**src/rtl/ms_ptimers_pkg.sv**
```systemverilog
// Purpose: shared register map and field positions for the ms periodic timer bank.
// Latency: n/a (constants only).
// Backpressure: n/a.
package ms_ptimers_pkg;

    // Register select values on the 1-bit address
    localparam logic ADDR_CFG = 1'b0;
    localparam logic ADDR_CLR = 1'b1;

    // CFG write field positions
    localparam int PERIOD_LSB = 0;
    localparam int INDEX_LSB  = 16;
    localparam int INDEX_W    = 4;
    localparam int EN_BIT     = 24;

    // Missed flags live in the upper half of STAT and of the CLR word
    localparam int MISSED_LSB = 16;

    // Width of each half-word flag field in the read data
    localparam int FLAG_W     = 16;

endpackage

```
**src/rtl/ms_ptimer_chan.sv**
```systemverilog
// Purpose: one periodic ms timer channel (period, counter, enable, ready, missed).
// Latency: ready/missed update on the clock edge that samples the tick; visible next cycle.
// Backpressure: none; clears and config are accepted every cycle, config has priority.
module ms_ptimer_chan #(
    parameter int CNT_WIDTH = 16
) (
    input  logic                 clk,
    input  logic                 rst,
    input  logic                 tick,
    input  logic                 cfg_we,
    input  logic [CNT_WIDTH-1:0] cfg_period,
    input  logic                 cfg_en,
    input  logic                 clr_ready,
    input  logic                 clr_missed,
    output logic                 ready,
    output logic                 missed,
    output logic                 enable
);

    localparam logic [CNT_WIDTH-1:0] ONE = CNT_WIDTH'(1);

    logic [CNT_WIDTH-1:0] period_q, period_d;
    logic [CNT_WIDTH-1:0] count_q,  count_d;
    logic                 enable_q, enable_d;
    logic                 ready_q,  ready_d;
    logic                 missed_q, missed_d;
    logic                 expire;

    // Next-state: countdown/expiry, then clears (clear is ordered before expiry), config overrides all
    always_comb begin
        period_d = period_q;
        count_d  = count_q;
        enable_d = enable_q;
        expire   = enable_q & tick & (count_q == ONE);

        if (enable_q && tick) begin
            if (count_q > ONE) begin
                count_d = count_q - ONE;
            end else if (expire) begin
                count_d = period_q;
            end
        end

        // A clear in the expiry cycle happens first, so the expiry is not a miss
        ready_d  = (ready_q & ~clr_ready) | expire;
        // A fresh miss beats a simultaneous clear of the missed flag
        missed_d = (missed_q & ~clr_missed) | (expire & ready_q & ~clr_ready);

        if (cfg_we) begin
            period_d = cfg_period;
            count_d  = cfg_period;
            enable_d = cfg_en & (cfg_period != '0);
            ready_d  = 1'b0;
            missed_d = 1'b0;
        end
    end

    // State registers with synchronous reset; reset also masks any tick in that cycle
    always_ff @(posedge clk) begin
        if (rst) begin
            period_q <= '0;
            count_q  <= '0;
            enable_q <= 1'b0;
            ready_q  <= 1'b0;
            missed_q <= 1'b0;
        end else begin
            period_q <= period_d;
            count_q  <= count_d;
            enable_q <= enable_d;
            ready_q  <= ready_d;
            missed_q <= missed_d;
        end
    end

    assign ready  = ready_q;
    assign missed = missed_q;
    assign enable = enable_q;

endmodule

```
**src/rtl/ms_ptimers.sv**
```systemverilog
// Purpose: bank of NUM_TIMERS periodic ms timers on the IO bus with per-timer elapsed flags.
// Latency: single-cycle IO access (ack = stb); ready visible the cycle after the expiring tick.
// Backpressure: none; every strobe completes in its own cycle, reads have no side effects.
module ms_ptimers
    import ms_ptimers_pkg::*;
#(
    parameter int NUM_TIMERS = 8,
    parameter int CNT_WIDTH  = 16
) (
    input  logic        clk,
    input  logic        rst,
    input  logic        stb,
    input  logic        we,
    input  logic        addr,
    input  logic [31:0] data_in,
    input  logic        ms_tick,
    output logic [31:0] data_out,
    output logic        ack,
    output logic        tick_pending
);

    logic                  wr_cfg;
    logic                  wr_clr;
    logic                  rd;
    logic [INDEX_W-1:0]    cfg_index;
    logic [CNT_WIDTH-1:0]  cfg_period;
    logic                  cfg_en;
    logic [NUM_TIMERS-1:0] ready_vec;
    logic [NUM_TIMERS-1:0] missed_vec;
    logic [NUM_TIMERS-1:0] enable_vec;
    logic                  unused_data;

    assign wr_cfg     = stb & we & (addr == ADDR_CFG);
    assign wr_clr     = stb & we & (addr == ADDR_CLR);
    assign rd         = stb & ~we;
    assign cfg_index  = data_in[INDEX_LSB +: INDEX_W];
    assign cfg_period = data_in[PERIOD_LSB +: CNT_WIDTH];
    assign cfg_en     = data_in[EN_BIT];
    // Not every data_in bit is a register field
    assign unused_data = ^data_in;

    // Indices at or above NUM_TIMERS match no channel, so such CFG writes fall away
    for (genvar i = 0; i < NUM_TIMERS; i++) begin : g_chan
        ms_ptimer_chan #(
            .CNT_WIDTH (CNT_WIDTH)
        ) u_chan (
            .clk        (clk),
            .rst        (rst),
            .tick       (ms_tick),
            .cfg_we     (wr_cfg && (cfg_index == INDEX_W'(i))),
            .cfg_period (cfg_period),
            .cfg_en     (cfg_en),
            .clr_ready  (wr_clr & data_in[i]),
            .clr_missed (wr_clr & data_in[MISSED_LSB + i]),
            .ready      (ready_vec[i]),
            .missed     (missed_vec[i]),
            .enable     (enable_vec[i])
        );
    end

    // Read mux: STAT or enable mask, zero when not reading
    always_comb begin
        data_out = '0;
        if (rd) begin
            if (addr == ADDR_CFG) begin
                data_out[0 +: FLAG_W]          = FLAG_W'(ready_vec);
                data_out[MISSED_LSB +: FLAG_W] = FLAG_W'(missed_vec);
            end else begin
                data_out[0 +: FLAG_W] = FLAG_W'(enable_vec);
            end
        end
    end

    assign ack          = stb;
    assign tick_pending = |(ready_vec & enable_vec);

endmodule

```
**config.mk**
```make
export PLATFORM = asap7
export DESIGN_NAME = ms_ptimers
export DESIGN_NICKNAME = d
export VERILOG_FILES = /design/src/rtl/ms_ptimers_pkg.sv /design/src/rtl/ms_ptimer_chan.sv /design/src/rtl/ms_ptimers.sv
export SDC_FILE = /design/constraint.sdc
export NUM_CORES = 1
export LEC_CHECK = 0
export BUFFER_PORTS_ARGS = -buffer_cell BUFx4_ASAP7_75t_R
export CAP_MARGIN = 20
export CORE_MARGIN = 1.2
export CORE_UTILIZATION = 55
export CORNER = BC
export CTS_CLUSTER_DIAMETER = 25
export DETAILED_ROUTE_END_ITERATION = 7
export PLACE_DENSITY = 0.87
export REMOVE_ABC_BUFFERS = 1
export SLEW_MARGIN = 40
export SYNTH_ARGS = -nofsm -noshare
export SYNTH_HDL_FRONTEND = slang
export SYNTH_HIERARCHICAL = 1
export SYNTH_MINIMUM_KEEP_SIZE = 0
export SYNTH_SLANG_ARGS = --single-unit
```
**constraint.sdc**
```tcl
# times in ps, capacitances in fF
create_clock -name clk -period 230 [get_ports clk]
set_input_delay 34.5 -clock clk [delete_from_list [all_inputs] [get_ports clk]]
set_output_delay 34.5 -clock clk [all_outputs]
set_load 3 [all_outputs]
```
**asap7_excerpts/config.mk**
```make
# Excerpt of asap7/config.mk
# A value set with ?= is a default, which the design's own settings replace.
export DONT_USE_CELLS          = *x1p*_ASAP7* *xp*_ASAP7*
export DONT_USE_CELLS          += SDF* ICG*
export PLACE_DENSITY ?= 0.60
export MIN_ROUTING_LAYER       ?= M2
export MIN_CLK_ROUTING_LAYER   ?= M4
export MAX_ROUTING_LAYER       ?= M7
```
**asap7_excerpts/tech.lef**
```lef
# Excerpt of asap7/lef/asap7_tech_1x_201209.lef
LAYER M2
  TYPE ROUTING ;
  DIRECTION HORIZONTAL ;
  WIDTH 0.018 ;
  PITCH 0.045 0.036 ;
END M2
LAYER M3
  TYPE ROUTING ;
  DIRECTION VERTICAL ;
  PITCH 0.036 ;
  WIDTH 0.018 ;
END M3
LAYER M4
  TYPE ROUTING ;
  DIRECTION HORIZONTAL ;
  PITCH 0.048 ;
  WIDTH 0.024 ;
END M4
LAYER M5
  TYPE ROUTING ;
  DIRECTION VERTICAL ;
  PITCH 0.048 ;
  WIDTH 0.024 ;
END M5
LAYER M6
  TYPE ROUTING ;
  DIRECTION HORIZONTAL ;
  PITCH 0.064 ;
  WIDTH 0.032 ;
END M6
LAYER M7
  TYPE ROUTING ;
  DIRECTION VERTICAL ;
  PITCH 0.064 ;
  WIDTH 0.032 ;
  TYPE ROUTING ;
  DIRECTION VERTICAL ;
END M7
# Excerpt of asap7/lef/asap7sc7p5t_28_R_1x_220121a.lef
SITE asap7sc7p5t
  CLASS CORE ;
  SIZE 0.054 BY 0.270 ;
END asap7sc7p5t
```
**asap7_excerpts/setRC.tcl**
```tcl
# Excerpt of asap7/setRC.tcl
# Resistance in kohm and capacitance in fF, per um of wire. Final timing uses extracted values instead.
set_layer_rc -layer M2 -resistance 4.62311E-02 -capacitance 1.84542E-01
set_layer_rc -layer M3 -resistance 3.63251E-02 -capacitance 1.53955E-01
set_layer_rc -layer M4 -resistance 2.03083E-02 -capacitance 1.89434E-01
set_layer_rc -layer M5 -resistance 1.93005E-02 -capacitance 1.71593E-01
set_layer_rc -layer M6 -resistance 1.18619E-02 -capacitance 1.76146E-01
set_layer_rc -layer M7 -resistance 1.25311E-02 -capacitance 1.47030E-01
set_wire_rc -signal -resistance 3.23151E-02 -capacitance 1.73323E-01
set_wire_rc -clock -resistance 5.13971E-02 -capacitance 1.44549E-01
```
**asap7_excerpts/cells.lib**
```liberty
/* An excerpt, not the whole library; the values are those that the flow read. It holds, for a
   selection of cell families, the type with the most instances after synthesis of the first run. It
   also covers part of the worst setup path after synthesis of the first run. Delay tables are given
   for some arcs of that path. The other tables are samples, cut to their first index points. All
   files have the units and conditions of the first. Everything else is left out. */
/* asap7/lib/NLDM/asap7sc7p5t_AO_RVT_FF_nldm_211120.lib.gz */
library (asap7sc7p5t_AO_RVT_FF_nldm_211120) {
  delay_model : table_lookup;
  capacitive_load_unit (1,ff);
  leakage_power_unit : "1pW";
  time_unit : "1ps";
  voltage_unit : "1V";
  nom_temperature : 0;
  nom_voltage : 0.77;
  operating_conditions (PVT_0P77V_0C) {
    process : 1;
    temperature : 0;
    voltage : 0.77;
  }
  cell (AO21x1_ASAP7_75t_R) {
    area : 0.08748;
    leakage_power () {
      value : 82.0151;
    }
    pin (Y) {
      direction : output;
      function : "(A1 * A2) + (B)";
    }
    pin (A1) {
      direction : input;
      capacitance : 0.620008;
      rise_capacitance : 0.620008;
      fall_capacitance : 0.611597;
    }
    pin (A2) {
      direction : input;
      capacitance : 0.634173;
      rise_capacitance : 0.634173;
      fall_capacitance : 0.634001;
    }
    pin (B) {
      direction : input;
      capacitance : 0.634463;
      rise_capacitance : 0.626818;
      fall_capacitance : 0.634463;
    }
  }
}
/* asap7/lib/NLDM/asap7sc7p5t_INVBUF_RVT_FF_nldm_220122.lib.gz */
library (asap7sc7p5t_INVBUF_RVT_FF_nldm_211120) {
  lu_table_template (delay_template_7x7_x1) {
    variable_1 : input_net_transition;
    variable_2 : total_output_net_capacitance;
  }
  cell (BUFx2_ASAP7_75t_R) {
    area : 0.0729;
    pin (Y) {
      direction : output;
      function : "A";
      timing () {
        related_pin : "A";
        timing_sense : positive_unate;
        timing_type : combinational;
        cell_fall (delay_template_7x7_x1) {
          index_1 ("5, 10, 20, 40, 80, 160, 320");
          index_2 ("1.44, 2.88, 5.76, 11.52, 23.04, 46.08, 92.16");
          values ( \
            "13.3951, 15.6055, 19.421, 26.363, 39.8217, 66.6058, 120.096", \
            "15.033, 17.2451, 21.0313, 27.9712, 41.4448, 68.2199, 121.71", \
            "18.1586, 20.3794, 24.1683, 31.066, 44.5322, 71.325, 124.821", \
            "22.9131, 25.2633, 29.1814, 36.1697, 49.6531, 76.4239, 129.922", \
            "29.5341, 32.0679, 36.0939, 43.2757, 56.7233, 83.4518, 136.725", \
            "38.7051, 41.5085, 45.8997, 53.2235, 66.7106, 93.3994, 146.873", \
            "51.8613, 55.0698, 59.9474, 67.7138, 81.4166, 108.192, 161.789" \
          );
        }
      }
    }
    pin (A) {
      direction : input;
      capacitance : 0.577042;
      rise_capacitance : 0.577042;
      fall_capacitance : 0.576706;
    }
  }
  cell (INVx1_ASAP7_75t_R) {
    area : 0.04374;
    leakage_power () {
      value : 32.6162;
    }
    pin (Y) {
      direction : output;
      function : "!A";
    }
    pin (A) {
      direction : input;
      capacitance : 0.683716;
      rise_capacitance : 0.683678;
      fall_capacitance : 0.683716;
    }
  }
}
/* asap7/lib/NLDM/asap7sc7p5t_OA_RVT_FF_nldm_211120.lib.gz */
library (asap7sc7p5t_OA_RVT_FF_nldm_211120) {
  cell (OA211x2_ASAP7_75t_R) {
    area : 0.11664;
    leakage_power () {
      value : 109.87;
    }
    pin (Y) {
      direction : output;
      function : "(A1 * B * C) + (A2 * B * C)";
    }
    pin (A1) {
      direction : input;
      capacitance : 0.541166;
      rise_capacitance : 0.536639;
      fall_capacitance : 0.541166;
    }
    pin (A2) {
      direction : input;
      capacitance : 0.570419;
      rise_capacitance : 0.570067;
      fall_capacitance : 0.570419;
    }
    pin (B) {
      direction : input;
      capacitance : 0.437017;
      rise_capacitance : 0.437017;
      fall_capacitance : 0.430291;
    }
    pin (C) {
      direction : input;
      capacitance : 0.447261;
      rise_capacitance : 0.447261;
      fall_capacitance : 0.439142;
    }
  }
}
/* asap7/lib/NLDM/asap7sc7p5t_SIMPLE_RVT_FF_nldm_211120.lib.gz */
library (asap7sc7p5t_SIMPLE_RVT_FF_nldm_250407) {
  lu_table_template (delay_template_7x7) {
    variable_1 : input_net_transition;
    variable_2 : total_output_net_capacitance;
  }
  cell (AND4x2_ASAP7_75t_R) {
    area : 0.11664;
    pin (Y) {
      direction : output;
      function : "(A * B * C * D)";
      timing () {
        related_pin : "D";
        timing_sense : positive_unate;
        timing_type : combinational;
        cell_rise (delay_template_7x7) {
          index_1 ("5, 10, 20, 40, 80, 160, 320");
          index_2 ("1.44, 2.88, 5.76, 11.52, 23.04, 46.08, 92.16");
          values ( \
            "26.2911, 29.5639, 34.8911, 43.8691, 59.9227, 90.6575, 151.53", \
            "26.9154, 30.1883, 35.5136, 44.4924, 60.5628, 91.2817, 152.157", \
            "27.9629, 31.232, 36.5554, 45.5351, 61.5901, 92.335, 153.21", \
            "29.6108, 32.9151, 38.2894, 47.305, 63.3881, 94.1326, 155.008", \
            "32.0571, 35.4309, 40.8816, 50.0111, 66.2536, 97.086, 157.957", \
            "35.8941, 39.4073, 45.0193, 54.3003, 70.6581, 101.598, 162.665", \
            "41.4636, 45.2412, 51.2216, 61.0194, 77.6487, 108.914, 169.961" \
          );
        }
      }
    }
    pin (A) {
      direction : input;
      capacitance : 0.656848;
      rise_capacitance : 0.655768;
      fall_capacitance : 0.656848;
    }
    pin (B) {
      direction : input;
      capacitance : 0.613642;
      rise_capacitance : 0.613642;
      fall_capacitance : 0.602716;
    }
    pin (C) {
      direction : input;
      capacitance : 0.611367;
      rise_capacitance : 0.611367;
      fall_capacitance : 0.600087;
    }
    pin (D) {
      direction : input;
      capacitance : 0.629098;
      rise_capacitance : 0.629098;
      fall_capacitance : 0.616871;
    }
  }
  cell (NAND2x1_ASAP7_75t_R) {
    area : 0.08748;
    cell_leakage_power : 73.0228;
    leakage_power () {
      value : 73.0228;
    }
    pin (Y) {
      direction : output;
      function : "(!A) + (!B)";
    }
    pin (A) {
      direction : input;
      capacitance : 1.07898;
      rise_capacitance : 1.07898;
      fall_capacitance : 1.04531;
    }
    pin (B) {
      direction : input;
      capacitance : 1.08055;
      rise_capacitance : 1.07894;
      fall_capacitance : 1.08055;
    }
  }
}
/* asap7/lib/NLDM/asap7sc7p5t_SEQ_RVT_FF_nldm_220123.lib */
library (asap7sc7p5t_SEQ_RVT_FF_nldm_220123) {
  power_lut_template (passive_power_template_7x1) {
    variable_1 : input_transition_time;
  }
  cell (DFFHQNx1_ASAP7_75t_R) {
    area : 0.2916;
    leakage_power () {
      value : 150.698;
    }
    pin (QN) {
      direction : output;
      function : "IQN";
    }
    pin (CLK) {
      direction : input;
      capacitance : 0.52201;
      rise_capacitance : 0.517449;
      fall_capacitance : 0.52201;
      internal_power () {
        when : "(!D * !QN)";
        fall_power (passive_power_template_7x1) {
          index_1 ("5, 10, 20");
          values ( \
            "0.729938, 0.724046, 0.718802" \
          );
        }
      }
    }
    pin (D) {
      direction : input;
      capacitance : 0.62135;
      rise_capacitance : 0.62135;
      fall_capacitance : 0.619256;
    }
    ff (IQN,IQNN) {
      clocked_on : "CLK";
      next_state : "!D";
    }
  }
}
```
-- After elaboration in Yosys (flattened, before gate mapping)
Cells that the tools add are included.
- $add $sub $neg: 8
- order comparisons: 8
- equal/unequal tests: 15
- mux-type cells: 35
- bitwise operators: 104
- reduce and logical (&&, ||, !) cells: 51
- operators by type and width (kind ; number):
    2-to-1 mux 16 bit ; 32
    == test 16 x 1 -> 1 bit, second input constant ; 8
    greater-than comparator 16 x 1 -> 1 bit, second input constant ; 8
    subtractor 16 x 1 -> 16 bit, second input constant ; 8
    bitwise AND 1 bit ; 69
    2-to-1 mux 32 bit ; 1
    nonzero test 3 bit ; 8
    NOT 1 bit ; 18
    == test 4 x 3 -> 1 bit, second input constant ; 4
    logical AND 1 bit ; 16
    2-to-1 mux 8 bit ; 2
    bitwise OR 1 bit ; 16
    AND reduction 2 bit ; 8
    nonzero test 16 bit ; 1
    nonzero test 2 bit ; 8
    OR reduction 2 bit ; 8
    bitwise AND 8 bit ; 1
    == test 4 x 2 -> 1 bit, second input constant ; 2
    OR reduction 8 bit ; 1
    == test 4 x 1 -> 1 bit, second input constant ; 1
    zero test 4 bit ; 1
- register bits: 280
- input bits: 38
- output and inout bits: 34
- logic and storage cells: 261

-- Logic depth before layout (Yosys ltp)
Gate-level depths: netlist of the first run.
- depth in word-level cells: 6
- gate-level depth with buffers: 10
- gate-level depth less buffers: 9

-- Modules after synthesis
The synthesis of the first run kept the hierarchy.
- modules (own cells, without submodules) (module ; times used ; cells each ; area an instance (sq um) ; sequential area each (sq um)):
    ms_ptimer_chan ; 8 ; 225 ; 29.612 ; 10.206
    ms_ptimers ; 1 ; 93 ; 8.194 ; 0.000

-- Worst setup path after synthesis of the first run
No wires, ideal clock.
- path type: input-to-reg
- from: input port addr
- to: register g_chan[5].u_chan.period_q[15]
- library setup time: 15.2 ps
- arrival time: 209.0 ps
- data required time: 214.8 ps
- slack: 5.8 ps
- cell stages on the path: 9
- path buffers: 3
- path through: BUFx6f NOR2x2 AND4x2 AND3x2 INVx1 BUFx5 BUFx2 NAND2x1 OA211x2
- word-level cells in the longest chain between the ends: 3
- RTL lines (element ; RTL line ; text):
    start: declaration ; ms_ptimers.sv:14 ; input logic addr,
    NOT 1 bit ; n/a ;
    bitwise AND 1 bit ; ms_ptimers.sv:33 ; assign wr_cfg = stb & we & (addr == ADDR_CFG);
    logical AND 1 bit ; ms_ptimers.sv:50 ; .cfg_we (wr_cfg && (cfg_index == INDEX_W'(i))),
    end signal: assignment ; ms_ptimer_chan.sv:67 ; period_q <= period_d;
    end: declaration ; ms_ptimer_chan.sv:22 ; logic [CNT_WIDTH-1:0] period_q, period_d;
No other way between the ends.
A chain may end at the register's enable or synchronous reset.

-- Final worst setup path of the first run
- from: register g_chan[3].u_chan.enable_q
- to: output port tick_pending
- word-level cells in the longest chain between the ends: 2
- RTL lines (element ; RTL line ; text):
    start: declaration ; ms_ptimer_chan.sv:24 ; logic enable_q, enable_d;
    start signal: assignment ; ms_ptimer_chan.sv:69 ; enable_q <= enable_d;
    bitwise AND 8 bit ; ms_ptimers.sv:75 ; assign tick_pending = |(ready_vec & enable_vec);
    OR reduction 8 bit ; ms_ptimers.sv:75 ;
    end: declaration ; ms_ptimers.sv:19 ; output logic tick_pending
No other way between the ends.

-- Use of the excerpt's cells after synthesis of the first run
- cells by type (library cell ; number ; area (sq um)):
    DFFHQNx1 ; 280 ; 81.648
    INVx1 ; 173 ; 7.567
    OA211x2 ; 152 ; 17.729
    NAND2x1 ; 152 ; 13.297
    AO21x1 ; 136 ; 11.897
    BUFx2 ; 57 ; 4.155
    AND4x2 ; 42 ; 4.899
    types not in the excerpt (33) ; 901 ; 103.897
    total ; 1893 ; 245.090

-- Cell delays on the worst setup path before layout of the first run
No wires, ideal clock.
- path type: input-to-reg
- input arrival: 34.5 ps
- arcs (library cell ; timing arc ; edges ; input slew (ps) ; fanout ; output load (fF) ; cell delay (ps)):
    BUFx6f ; A -> Y ; fall -> fall ; 0.0 ; 10 ; 7.58 ; 12.5
    NOR2x2 ; A -> Y ; fall -> rise ; 9.8 ; 2 ; 1.26 ; 7.7
    AND4x2 ; D -> Y ; rise -> rise ; 7.8 ; 4 ; 2.51 ; 29.1
    AND3x2 ; C -> Y ; rise -> rise ; 15.4 ; 4 ; 3.24 ; 25.8
    INVx1 ; A -> Y ; rise -> fall ; 15.8 ; 5 ; 4.25 ; 16.3
    BUFx5 ; A -> Y ; fall -> fall ; 23.5 ; 10 ; 7.43 ; 25.3
    BUFx2 ; A -> Y ; fall -> fall ; 12.7 ; 10 ; 9.04 ; 25.8
    NAND2x1 ; A -> Y ; fall -> rise ; 25.2 ; 1 ; 0.45 ; 12.4
    OA211x2 ; C -> Y ; rise -> rise ; 12.4 ; 1 ; 0.62 ; 19.7
- arrival time: 209.0 ps
- data required time: 214.8 ps
- slack: 5.8 ps

==> results.txt, run 1 <==
----------------------------------------------------
[Run status]
  Result of the run ... finished clean

[Place]
  Global placer's final weighted congestion ... a little over 0.6
  Number of cells in the design after placement ... roughly 2,200
  Detailed placement HPWL ... between 3000 and 4000 um
  Count of port buffers added during placement ... 48
  Worst-case setup slack after placement ... -1.12 ps

[Timing]
  Setup repair after global routing missed its margin ... yes
  Minimum hold slack ... approximately 3.0 ps
  Final period utilization ... 0.998
  Clock Skews ... about 6.6 ps
  Final setup violating endpoints ... 0
  Transition time at the pin with the least slew margin ... 81.9 ps
  Minimum clock period after layout ... ~230 ps
  Number of endpoints with negative hold slack in the final report ... 0
  Count of pins over their slew limit ... 0
  Maximum achievable frequency ... 4360 MHz
  Worst-case headroom to the max-slew limit ... 0.744
  Setup WS post-layout ... roughly 0.57 ps

[Setup path]
  Data arrival at the endpoint of the critical path ... roughly 190 ps
  Critical path start-end classification ... reg -> out
  Type of element launching the critical path ... flop
  CP required ... ~200 ps
  Peak fanout along the critical path ... 3
  Nature of the critical path endpoint ... primary output

[Route]
  Final wirelength ... 5650 um
  Remaining routing DRC violations ... 0
  Via density ... ~8.5
  Vias after detailed routing ... between 15,000 and 20,000
  Routed length on M3 ... roughly 2800 um
  Length of routed wiring on M2 ... roughly 1800 um
  Detailed-routed wire length on M4 ... ~830 um
  TritonRoute pass-1 iters ... 5
  Residual antenna-violating net count after detailed routing ... 0
  Number of DRC markers in iteration 0 ... roughly 510
  Routed len/inst ... approximately 2.5 um

[Yosys]
  Area of the mapped netlist ... 245 um^2
  Register area share after synthesis ... 0.333
  Leading post-synthesis cells by instance count ... DFFHQNx1_ASAP7_75t_R (280), INVx1_ASAP7_75t_R (173), NAND2x1_ASAP7_75t_R (152), OA211x2_ASAP7_75t_R (152), AO21x1_ASAP7_75t_R (136)
  Number of register bits inferred by synthesis ... 280
  Proportion of register bits with asynchronous set or reset after synthesis ... 0
  Area fraction of the dominant cell type after synthesis ... 0.333
  Most frequent cell after synthesis ... DFFHQNx1_ASAP7_75t_R
  Netlist cell types ... 40
  Number of instances in the synthesized netlist ... around 1,900
  Synthesized area divided by synthesized cell count ... approximately 0.13 um^2
  Primary flip-flop cell chosen by synthesis mapping ... DFFHQNx1_ASAP7_75t_R
  Leading cell types by total area after synthesis ... DFFHQNx1_ASAP7_75t_R (33%), OA211x2_ASAP7_75t_R (7.2%), NAND2x1_ASAP7_75t_R (5.4%)
  Synth warnings ... 40
  Post-synth top area cell ... DFFHQNx1_ASAP7_75t_R

[Cells and area]
  N_diodes ... 0
  Filler-free cell count of the finished design ... around 2,200
  Seq. cell area ... a little over 80 um^2
  Final-stage net count ... between 2,000 and 2,500
  Area growth, synth to finish ... 10.0%
  Fill cell count ... between 2,000 and 2,500
  Layout cell share with drive strength beyond 1 ... 0.425
  Area of combinational cells with multiple inputs ... roughly 140 um^2

[Clocking]
  Clock tree from TritonCTS ... done
  Number of sinks handled by clock tree synthesis ... 280
  Cts bufs inserted ... 34
  Number of H-tree branching levels ... 2
  Clock latency reported for the late side of the worst-skew pair ... ~75 ps
  Clock edge transition at the registers on the reported setup and hold paths ... 12 ps
  Buffer type at the clock tree root ... BUFx4_ASAP7_75t_R
  Maximum root-to-sink buffer count ... 3

[Pwr]
  Total design power ... approximately 0.0038 W
  Largest voltage drop on the vdd net ... ~8 mV
  Pwr per Cell Area ... about 14,000 nW/um^2
  Static leakage ... 208 nW

[Floorplanning]
  Total I/O pin count ... between 70 and 80
  Initial Util ... 0.560
  Area enclosed by the die boundary ... roughly 550 um^2
  Die boundary width ... about 24 um
  Cell Rows ... just under 80
  Chip Height ... 23.5 um
  Core area ... about 440 um^2

[GRT]
  Global-route wire length before repair ... around 8800 um
  Total gr overflow ... 0
  Pin count of the biggest net entering global routing ... 27
  Number of global-route vias before repair ... 17,300
  Total routing resource utilization after global routing ... 0.119

[Worst hold path]
  Type of the worst min-delay path ... in -> reg

[Job]
  Max-cap violation count ... 0

----------------------------------------------------
## metrics by stage
step	area (um^2)	util	TNS (ps)
finish	270	0.616	0
floorplan	233	-	-8329
global route	270	0.616	-7.01
CTS	269	0.614	-0.857
detailed placement	259	0.591	-2.43
global placement	259	0.591	0
## sequential cells by signal (all words and copies together) (netlist names)
name and flops:
g_chan.u_chan/count_q 128, g_chan.u_chan/period_q 128, g_chan.u_chan/enable 8, g_chan.u_chan/missed 8
g_chan.u_chan/ready 8
## critical path: stages (launching register included)
cell,delay [ps]
DFFHQNx1_ASAP7_75t_R,43
INVx2_ASAP7_75t_R,9
AO22x1_ASAP7_75t_R,19
OR4x1_ASAP7_75t_R,31
BUFx4f_ASAP7_75t_R,17
## layout make-up
class,instances,share of cell area
flip-flops and latches,280,0.303
multi-input cells,1308,0.528
inverters,181,0.0302
tie cells,16,0.00260
repair buffers,251,0.0886
well taps,154,0.0167
clock buffers,56,0.0311
## routing by layer
| metal | part of all wire | up-vias | GRT usage |
|---|---|---|---|
| M7 | 0.00071 | - | 0.000706 |
| M6 | 0 | 4 | 0 |
| M5 | 0.027 | 4 | 0.0222 |
| M4 | 0.15 | 152 | 0.0329 |
| M3 | 0.50 | 1538 | 0.247 |
| M2 | 0.33 | 10300 | 0.273 |
| M1 | - | 7181 | - |
## final timing paths
kind | to | depth (start not counted) | slack [ps] | start
setup / recovery | tick_pending | 4 | 0.6 | g_chan[3].u_chan/enable
hold / removal | g_chan[3].u_chan/period_q[14] | 2 | 3 | data_in[14]
setup reg to reg | g_chan[3].u_chan/missed | 6 | 12 | g_chan[3].u_chan/count_q[6]
hold reg to reg | g_chan[1].u_chan/period_q[11] | 3 | 43 | g_chan[1].u_chan/period_q[11]
## cells in the final DEF (no fill, tap or decap), types with 57 or more instances in the layout
| master | Yosys | layout |
|---|---|---|
| OA21x2_ASAP7_75t_R | 96 | 96 |
| OAI21x1_ASAP7_75t_R | 72 | 72 |
| AO21x1_ASAP7_75t_R | 136 | 136 |
| DFFHQNx1_ASAP7_75t_R | 280 | 280 |
| NOR2x1_ASAP7_75t_R | 57 | 57 |
| AND3x1_ASAP7_75t_R | 57 | 57 |
| NAND2x1_ASAP7_75t_R | 152 | 152 |
| OA211x2_ASAP7_75t_R | 152 | 152 |
| INVx1_ASAP7_75t_R | 173 | 165 |
| AND2x2_ASAP7_75t_R | 91 | 91 |
| BUFx3_ASAP7_75t_R | 1 | 169 |
## repair_timing
action,in CTS,in global routing
setup buffers,10,6
pin swaps,1,1
resized for setup,9,9
endpoints found under the setup margin,8,9
endpoints found under the hold margin,15,7
hold buffers,7,5
## logic make-up after synthesis
kind of cell	count (synthesis)	share of synthesized area
flip-flops	280	0.333
XOR/XNOR	72	0.0476
other	1	0.000178
AND/OR/NAND/NOR	600	0.237
AO/OA/AOI/OAI	636	0.296
buffers and inverters	304	0.0859
## power by group
group	total, W	internal [W]	leakage [nW]	switching (W)
Combinational	0.000399	0.000167	155	0.000233
Clock	0.00158	0.000904	7.08	0.000672
Sequential	0.00186	0.00185	46.2	0.00000716
Note: power is estimated with default switching activity, not from simulation.
==> inputs of run 2 (changes only) <==
--- a/config.mk
+++ b/config.mk
@@ -13,6 +13,7 @@
 export CTS_CLUSTER_DIAMETER = 25
 export DETAILED_ROUTE_END_ITERATION = 7
 export PLACE_DENSITY = 0.87
+export RECOVER_POWER = 25
 export REMOVE_ABC_BUFFERS = 1
 export SLEW_MARGIN = 40
 export SYNTH_ARGS = -nofsm -noshare
==> run 2 against run 1 <==
Compared with the run above: combinational power barely moved; clock-buffer cell count did not move; final cell count did not move; register-to-register slack got worse by 3 ps; sequential share of layout area rose by 0.15 points; clock power barely moved; utilization fell by 0.31 points; fmax fell by 0.22%; sequential power barely moved; highest routed layer unchanged.
==> results.txt, run 2 (synthesized netlist as in run 1, its figures left out) <==
----------------------------------------------------
[Run status]
  Result of the run ... finished clean (unchanged)

[Place]
  Global placer's final weighted congestion ... 0.608 (unchanged)
  Count of port buffers added during placement ... 48 (unchanged)
  Detailed placement HPWL ... 3790 um (unchanged)

[Clocking]
  Maximum root-to-sink buffer count ... 3 (unchanged)
  Number of H-tree branching levels ... 2 (unchanged)
  Clock tree from TritonCTS ... done (unchanged)
  Clock latency reported for the late side of the worst-skew pair ... 74 ps (was 75 ps)
  Cts bufs inserted ... 34 (unchanged)
  Buffer type at the clock tree root ... BUFx4_ASAP7_75t_R (unchanged)
  Clock edge transition at the registers on the reported setup and hold paths ... 12 ps (about the same)
  Number of sinks handled by clock tree synthesis ... 280 (unchanged)

[Setup path]
  Nature of the critical path endpoint ... primary output (unchanged)
  Type of element launching the critical path ... flop (unchanged)
  Data arrival at the endpoint of the critical path ... 195 ps (about the same)
  CP required ... 196 ps (about the same)
  Critical path start-end classification ... reg -> out (unchanged)
  Peak fanout along the critical path ... 3 (unchanged)

[Route]
  Detailed-routed wire length on M4 ... 822 um (was 830 um)
  Residual antenna-violating net count after detailed routing ... 0 (unchanged)
  Remaining routing DRC violations ... 0 (unchanged)
  Routed len/inst ... 2.53 um (was 2.52 um)
  Number of DRC markers in iteration 0 ... 538 (was 513)
  Vias after detailed routing ... 19,300 (was 19,100)
  Routed length on M3 ... 2850 um (was 2820 um)
  Length of routed wiring on M2 ... 1860 um (was 1840 um)
  TritonRoute pass-1 iters ... 4 (was 5)
  Via density ... 8.57 (was 8.53)
  Final wirelength ... 5670 um (was 5650 um)

[Pwr]
  Pwr per Cell Area ... 14,300 nW/um^2 (was 14,200 nW/um^2)
  Largest voltage drop on the vdd net ... 8.03 mV (was 8.04 mV)
  Static leakage ... 205 nW (was 208 nW)

[Cells and area]
  Post-route core utilization ... 0.613 (was 0.616)
  Top Registers ... g_chan.u_chan/count_q (128), g_chan.u_chan/period_q (128) (unchanged)
  Most common cell after layout, fill and taps aside ... DFFHQNx1_ASAP7_75t_R (unchanged)
  Commonest cells after routing, fill and taps aside ... DFFHQNx1_ASAP7_75t_R (280), INVx1_ASAP7_75t_R (165), BUFx3_ASAP7_75t_R (157), NAND2x1_ASAP7_75t_R (152), OA211x2_ASAP7_75t_R (152) (was DFFHQNx1_ASAP7_75t_R (280), BUFx3_ASAP7_75t_R (169), INVx1_ASAP7_75t_R (165), NAND2x1_ASAP7_75t_R (152), OA211x2_ASAP7_75t_R (152))
  N_diodes ... 0 (unchanged)
  Area growth, synth to finish ... 9.46% (was 10.0%)
  Final-stage net count ... 2,110 (unchanged)
  Layout cell share with drive strength beyond 1 ... 0.423 (was 0.425)
  Fill cell count ... 2,023 (was 2,002)

[Floorplanning]
  Area enclosed by the die boundary ... 553 um^2 (unchanged)
  Core area ... 438 um^2 (unchanged)
  Chip Height ... 23.5 um (unchanged)
  Die boundary width ... 23.5 um (unchanged)
  Initial Util ... 0.560 (unchanged)
  Total I/O pin count ... 72 (unchanged)
  Cell Rows ... 77 (unchanged)

[Timing]
  Clock Skews ... 5.69 ps (was 6.59 ps)
  Maximum achievable frequency ... 4350 MHz (was 4360 MHz)
  Final setup violating endpoints ... 0 (unchanged)
  Minimum clock period after layout ... 230 ps (was 229 ps)
  Minimum hold slack ... 3.33 ps (was 3.02 ps)
  Transition time at the pin with the least slew margin ... 121 ps (was 81.9 ps)
  Final period utilization ... 1.00 (was 0.998)
  Worst-case headroom to the max-slew limit ... 0.623 (was 0.744)
  Number of endpoints with negative hold slack in the final report ... 0 (unchanged)
  Count of pins over their slew limit ... 0 (unchanged)
  Setup repair after global routing missed its margin ... yes (unchanged)

[GRT]
  Global-route wire length before repair ... 8750 um (unchanged)
  Pin count of the biggest net entering global routing ... 27 (unchanged)
  Total routing resource utilization after global routing ... 0.119 (unchanged)
  Number of global-route vias before repair ... 17,300 (unchanged)
  Total gr overflow ... 0 (unchanged)

[Job]
  Max-cap violation count ... 0 (unchanged)

[Worst hold path]
  Type of the worst min-delay path ... in -> reg (unchanged)

----------------------------------------------------
-- run 2: changes by cell type in the layout (fill, tap and decap cells not counted), moves of 2 or more --
cell                before  now
AND3x1_ASAP7_75t_R      57   59
AND3x2_ASAP7_75t_R      14   12
AND4x1_ASAP7_75t_R      48   50
AND4x2_ASAP7_75t_R      42   40
BUFx2_ASAP7_75t_R       23   51
BUFx3_ASAP7_75t_R      169  157
BUFx4_ASAP7_75t_R       45   43
BUFx6f_ASAP7_75t_R      22    8
-- run 2: where the power goes --
group | switching [W] | internal [W]
registers | 0.00000717 | 0.00185
logic | 0.000232 | 0.000165
clock network | 0.000675 | 0.000905
total | 0.000914 | 0.00292
-- run 2: per-layer routing --
layer | share of wire | vias up | GRT usage
M7 | 0.00053 | - | 0.000706
M2 | 0.33 | 10300 | 0.273
M6 | 0.00018 | 2 | 0
M1 | - | 7181 | -
M4 | 0.14 | 154 | 0.0329
M5 | 0.024 | 4 | 0.0222
M3 | 0.50 | 1594 | 0.247
-- run 2: layout make-up --
class	count	area (um^2)	share of cell area
Clock buffer	56	8.40	0.0313
Inverter	181	8.15	0.0304
Multi-Input combinational cell	1308	142	0.530
Sequential cell	280	81.6	0.304
Tap cell	154	4.49	0.0167
Tie cell	16	0.700	0.00261
Timing Repair Buffer	251	22.6	0.0843
-- run 2: repair_timing --
action                                  CTS  global route
pin swaps                                 1             1
gates resized for setup                   9             9
endpoints found under the setup margin    8             9
endpoints found under the hold margin    15             7
setup buffers                            10             6
hold buffers                              7             5
cloned                                    0             0
-- run 2: final timing paths --
| check | slack (ps) | cells after the start | from | end |
|---|---|---|---|---|
| min reg2reg | 43 | 3 | g_chan[1].u_chan/period_q[11] | g_chan[1].u_chan/period_q[11] |
| max reg2reg | 9 | 6 | g_chan[3].u_chan/count_q[6] | g_chan[3].u_chan/missed |
| max | 0.06 | 4 | g_chan[3].u_chan/enable | tick_pending |
| min | 3 | 2 | data_in[14] | g_chan[3].u_chan/period_q[14] |
-- run 2: worst max-delay path, cell delays in order (launching register included) --
cell	delay, ps
DFFHQNx1_ASAP7_75t_R	43
INVx2_ASAP7_75t_R	9
AO22x1_ASAP7_75t_R	19
OR4x1_ASAP7_75t_R	31
BUFx4f_ASAP7_75t_R	17
-- run 2: per-stage QoR --
step           instances  TNS, ps  setup WS, ps  total power [W]  cell area (um^2)
6_report            2246        0        0.0556          0.00384               268
4_1_cts             2235   -0.857        -0.857          0.00383               269
2_1_floorplan       1785    -8329         -75.0          0.00216               233
3_3_place_gp        2162        0          1.75          0.00230               259
5_1_grt             2246    -7.01         -6.32          0.00390               268
3_5_place_dp        2162    -2.43         -1.12          0.00231               259
==> inputs of run 3 (changes only) <==
--- a/config.mk
+++ b/config.mk
@@ -15,6 +15,7 @@
 export PLACE_DENSITY = 0.87
 export RECOVER_POWER = 25
 export REMOVE_ABC_BUFFERS = 1
+export SETUP_SLACK_MARGIN = 50.0
 export SLEW_MARGIN = 40
 export SYNTH_ARGS = -nofsm -noshare
 export SYNTH_HDL_FRONTEND = slang
==> run 3 against run 2 <==
Compared with the run above: the flow now finishes with violations (setup timing); global-route usage increased by 1.4 points; combinational power rose by 17%; final cell count increased by 8.8%; sequential share of layout area down 2.6 points; first-iteration DRC count is 30% higher; highest routed layer unchanged; critical endpoint unchanged; sequential power barely moved; non-clock buffer count up 185.
==> results.txt, run 3 (synthesized netlist as in run 1, its figures left out) <==
----------------------------------------------------
[Run status]
  Result of the run ... complete, but fails checks (was finished clean)
  Failing checks ... setup timing

[Timing]
  Clock Skews ... 5.55 ps (was 5.69 ps)
  Number of endpoints with negative hold slack in the final report ... 0 (unchanged)
  Transition time at the pin with the least slew margin ... 86.1 ps (was 121 ps)
  Setup repair after global routing missed its margin ... yes (unchanged)
  Count of pins over their slew limit ... 0 (unchanged)
  Minimum clock period after layout ... 230 ps (about the same)
  Worst-case headroom to the max-slew limit ... 0.731 (was 0.623)
  Final period utilization ... 1.00 (about the same)
  Maximum achievable frequency ... 4350 MHz (about the same)
  Minimum hold slack ... 3.47 ps (was 3.33 ps)
  Final setup violating endpoints ... 1 (was 0)
  Setup WS post-layout ... -0.136 ps (was 0.0556 ps)

[Setup path]
  Minimum setup slack among reg-to-reg paths ... 24 ps (was 9 ps)
  Data arrival at the endpoint of the critical path ... 196 ps (was 195 ps)
  Cells along the critical path ... INVx1, AO22x2, OR4x1, BUFx4f (was INVx2, AO22x1, OR4x1, BUFx4f)
  Peak fanout along the critical path ... 2 (was 3)
  Critical Path Source ... g_chan[6].u_chan/ready (was g_chan[3].u_chan/enable)
  Type of element launching the critical path ... flop (unchanged)
  Capturing point of the worst reg2reg path ... g_chan[1].u_chan/count_q[13] (was g_chan[3].u_chan/missed)
  Critical path start-end classification ... reg -> out (unchanged)
  Nature of the critical path endpoint ... primary output (unchanged)
  Largest stage delay on the critical path ... 40 ps (was 43 ps)
  Number of cells on the worst reg-to-reg path ... 6 (unchanged)
  CP required ... 196 ps (about the same)
  Startpoint of the worst-slack reg-to-reg timing path ... g_chan[1].u_chan/count_q[2] (was g_chan[3].u_chan/count_q[6])
  Library cell contributing the largest single delay on the critical path ... DFFHQNx1_ASAP7_75t_R (unchanged)

[Worst hold path]
  Launch instance of the worst min-delay path ... rst (was data_in[14])
  WHS Path Cells ... 3 (was 2)
  Type of the worst min-delay path ... in -> reg (unchanged)
  Worst min-delay path endpoint ... g_chan[3].u_chan/count_q[12] (was g_chan[3].u_chan/period_q[14])

[Route]
  Number of DRC markers in iteration 0 ... 697 (was 538)
  Vias after detailed routing ... 21,200 (was 19,300)
  Via density ... 8.69 (was 8.57)
  Residual antenna-violating net count after detailed routing ... 0 (unchanged)
  Final wirelength ... 6600 um (was 5670 um)
  TritonRoute pass-1 iters ... 4 (unchanged)
  Routed len/inst ... 2.70 um (was 2.53 um)
  Remaining routing DRC violations ... 0 (unchanged)

[Pwr]
  Internal power ... 0.00297 W (was 0.00292 W)
  Total design power ... 0.00391 W (was 0.00384 W)
  Pwr per Cell Area ... 13,300 nW/um^2 (was 14,300 nW/um^2)
  Sequential cell fraction of total power ... 0.476 (was 0.485)
  Static leakage ... 246 nW (was 205 nW)
  Largest voltage drop on the vdd net ... 8.07 mV (was 8.03 mV)
  Relative contribution of the clock network to total power ... 0.405 (was 0.412)
  Switch Pwr ... 0.000940 W (was 0.000914 W)
  Switching part of the total power ... 0.241 (was 0.238)
  Gate power share ... 0.119 (was 0.103)

[Cells and area]
  Fill cell count ... 1,752 (was 2,023)
  Area of combinational cells with multiple inputs ... 148 um^2 (was 142 um^2)
  Most common cell after layout, fill and taps aside ... BUFx3_ASAP7_75t_R (was DFFHQNx1_ASAP7_75t_R)
  Layout cell share with drive strength beyond 1 ... 0.495 (was 0.423)
  Post-route core utilization ... 0.670 (was 0.613)
  Commonest cells after routing, fill and taps aside ... BUFx3_ASAP7_75t_R (305), DFFHQNx1_ASAP7_75t_R (279), INVx1_ASAP7_75t_R (165), OA211x2_ASAP7_75t_R (152), NAND2x1_ASAP7_75t_R (143) (was DFFHQNx1_ASAP7_75t_R (280), INVx1_ASAP7_75t_R (165), BUFx3_ASAP7_75t_R (157), NAND2x1_ASAP7_75t_R (152), OA211x2_ASAP7_75t_R (152))
  N_diodes ... 0 (unchanged)
  Seq. cell area ... 81.7 um^2 (was 81.6 um^2)
  Area growth, synth to finish ... 19.8% (was 9.46%)
  Filler-free cell count of the finished design ... 2,443 (was 2,246)
  Final-stage net count ... 2,307 (was 2,110)
  Top Registers ... g_chan.u_chan/count_q (128), g_chan.u_chan/period_q (128) (unchanged)

[Floorplanning]
  Chip Height ... 23.5 um (unchanged)
  Die boundary width ... 23.5 um (unchanged)
  Total I/O pin count ... 72 (unchanged)
  Area enclosed by the die boundary ... 553 um^2 (unchanged)
  Core area ... 438 um^2 (unchanged)
  Cell Rows ... 77 (unchanged)
  Initial Util ... 0.560 (unchanged)

[Place]
  Worst-case setup slack after placement ... -1.12 ps (unchanged)
  Detailed placement HPWL ... 3790 um (unchanged)
  Global placer's final weighted congestion ... 0.608 (unchanged)
  Count of port buffers added during placement ... 48 (unchanged)
  Number of cells in the design after placement ... 2,162 (unchanged)

[GRT]
  Global-route wire length before repair ... 9760 um (was 8750 um)
  Total gr overflow ... 0 (unchanged)
  Pin count of the biggest net entering global routing ... 27 (unchanged)
  Total routing resource utilization after global routing ... 0.133 (was 0.119)
  Number of global-route vias before repair ... 18,900 (was 17,300)

[Clocking]
  Clock latency reported for the late side of the worst-skew pair ... 74 ps (about the same)
  Number of H-tree branching levels ... 2 (unchanged)
  Number of sinks handled by clock tree synthesis ... 280 (unchanged)
  Clock edge transition at the registers on the reported setup and hold paths ... 13 ps (was 12 ps)
  Cts bufs inserted ... 34 (unchanged)
  Clock tree from TritonCTS ... done (unchanged)
  Maximum root-to-sink buffer count ... 3 (unchanged)
  Buffer type at the clock tree root ... BUFx4_ASAP7_75t_R (unchanged)

[Job]
  Max-cap violation count ... 0 (unchanged)

----------------------------------------------------
-- run 3: changes by cell type in the layout (fill, tap and decap cells not counted), sizes merged --
| cell | change |
|---|---|
| BUF | +185 |
| NAND2 | +3 |
| OA21 | +2 |
| OAI21 | +7 |
-- run 3: layer usage --
layer | up-vias | wire length [um] | global-route usage
M5 | 14 | 215 | 0.0276
M6 | 2 | 9 | 0
M7 | - | 2 | 0
M3 | 2003 | 3390 | 0.283
M4 | 241 | 1020 | 0.0434
M2 | 11400 | 1960 | 0.289
M1 | 7598 | - | -
-- run 3: metrics by stage --
stage	setup TNS [ps]	instance area, um^2
floorplan	-8329	233
global placement	0	259
detailed placement	-2.43	259
CTS	-0.857	290
global route	-5.97	294
finish	-0.136	294
-- run 3: worst max-delay path: cells and delay by family (launching register included) --
kind                   cells  cell delay, ps
buffers and inverters      2              28
AOI/OAI and AO/OA          1              23
and+or+nand+nor            1              31
DFF                        1              40
-- run 3: final cells by class --
| class | count | share of cell area |
|---|---|---|
| Tap cell | 154 | 0.0153 |
| Inverter | 181 | 0.0278 |
| Timing Repair Buffer | 436 | 0.143 |
| Sequential cell | 280 | 0.278 |
| Clock buffer | 56 | 0.0286 |
| Multi-Input combinational cell | 1320 | 0.505 |
| Tie cell | 16 | 0.00238 |
-- run 3: worst max path at each step --
| stage | endpoint | slack [ps] |
|---|---|---|
| 2_1_floorplan | g_chan[5].u_chan/count_q[11] | -75 |
| 3_3_place_gp | g_chan[6].u_chan/count_q[10] | 2 |
| 6_report | tick_pending | -0.1 |
| 5_1_grt | tick_pending | -6 |
| 3_5_place_dp | g_chan[2].u_chan/count_q[8] | -1 |
| 4_1_cts | tick_pending | -0.9 |
-- run 3: what timing repair did --
action / CTS / global route
pin swaps: 231 / 88
gates resized for setup: 142 / 24
hold buffers: 7 / 3
gates cloned: 11 / 1
setup buffers: 166 / 37
endpoints found under the setup margin: 161 / 156
endpoints found under the hold margin: 15 / 3
-- run 3: power groups by stage --
stage / clock (W) / sequential (W) / combinational, W
after detailed placement: 0 / 0.00192 / 0.000388
after CTS: 0.00157 / 0.00186 / 0.000443
final: 0.00158 / 0.00186 / 0.000465
after floorplan: 0 / 0.00192 / 0.000245
after global routing: 0.00163 / 0.00186 / 0.000476
after global placement: 0 / 0.00192 / 0.000384
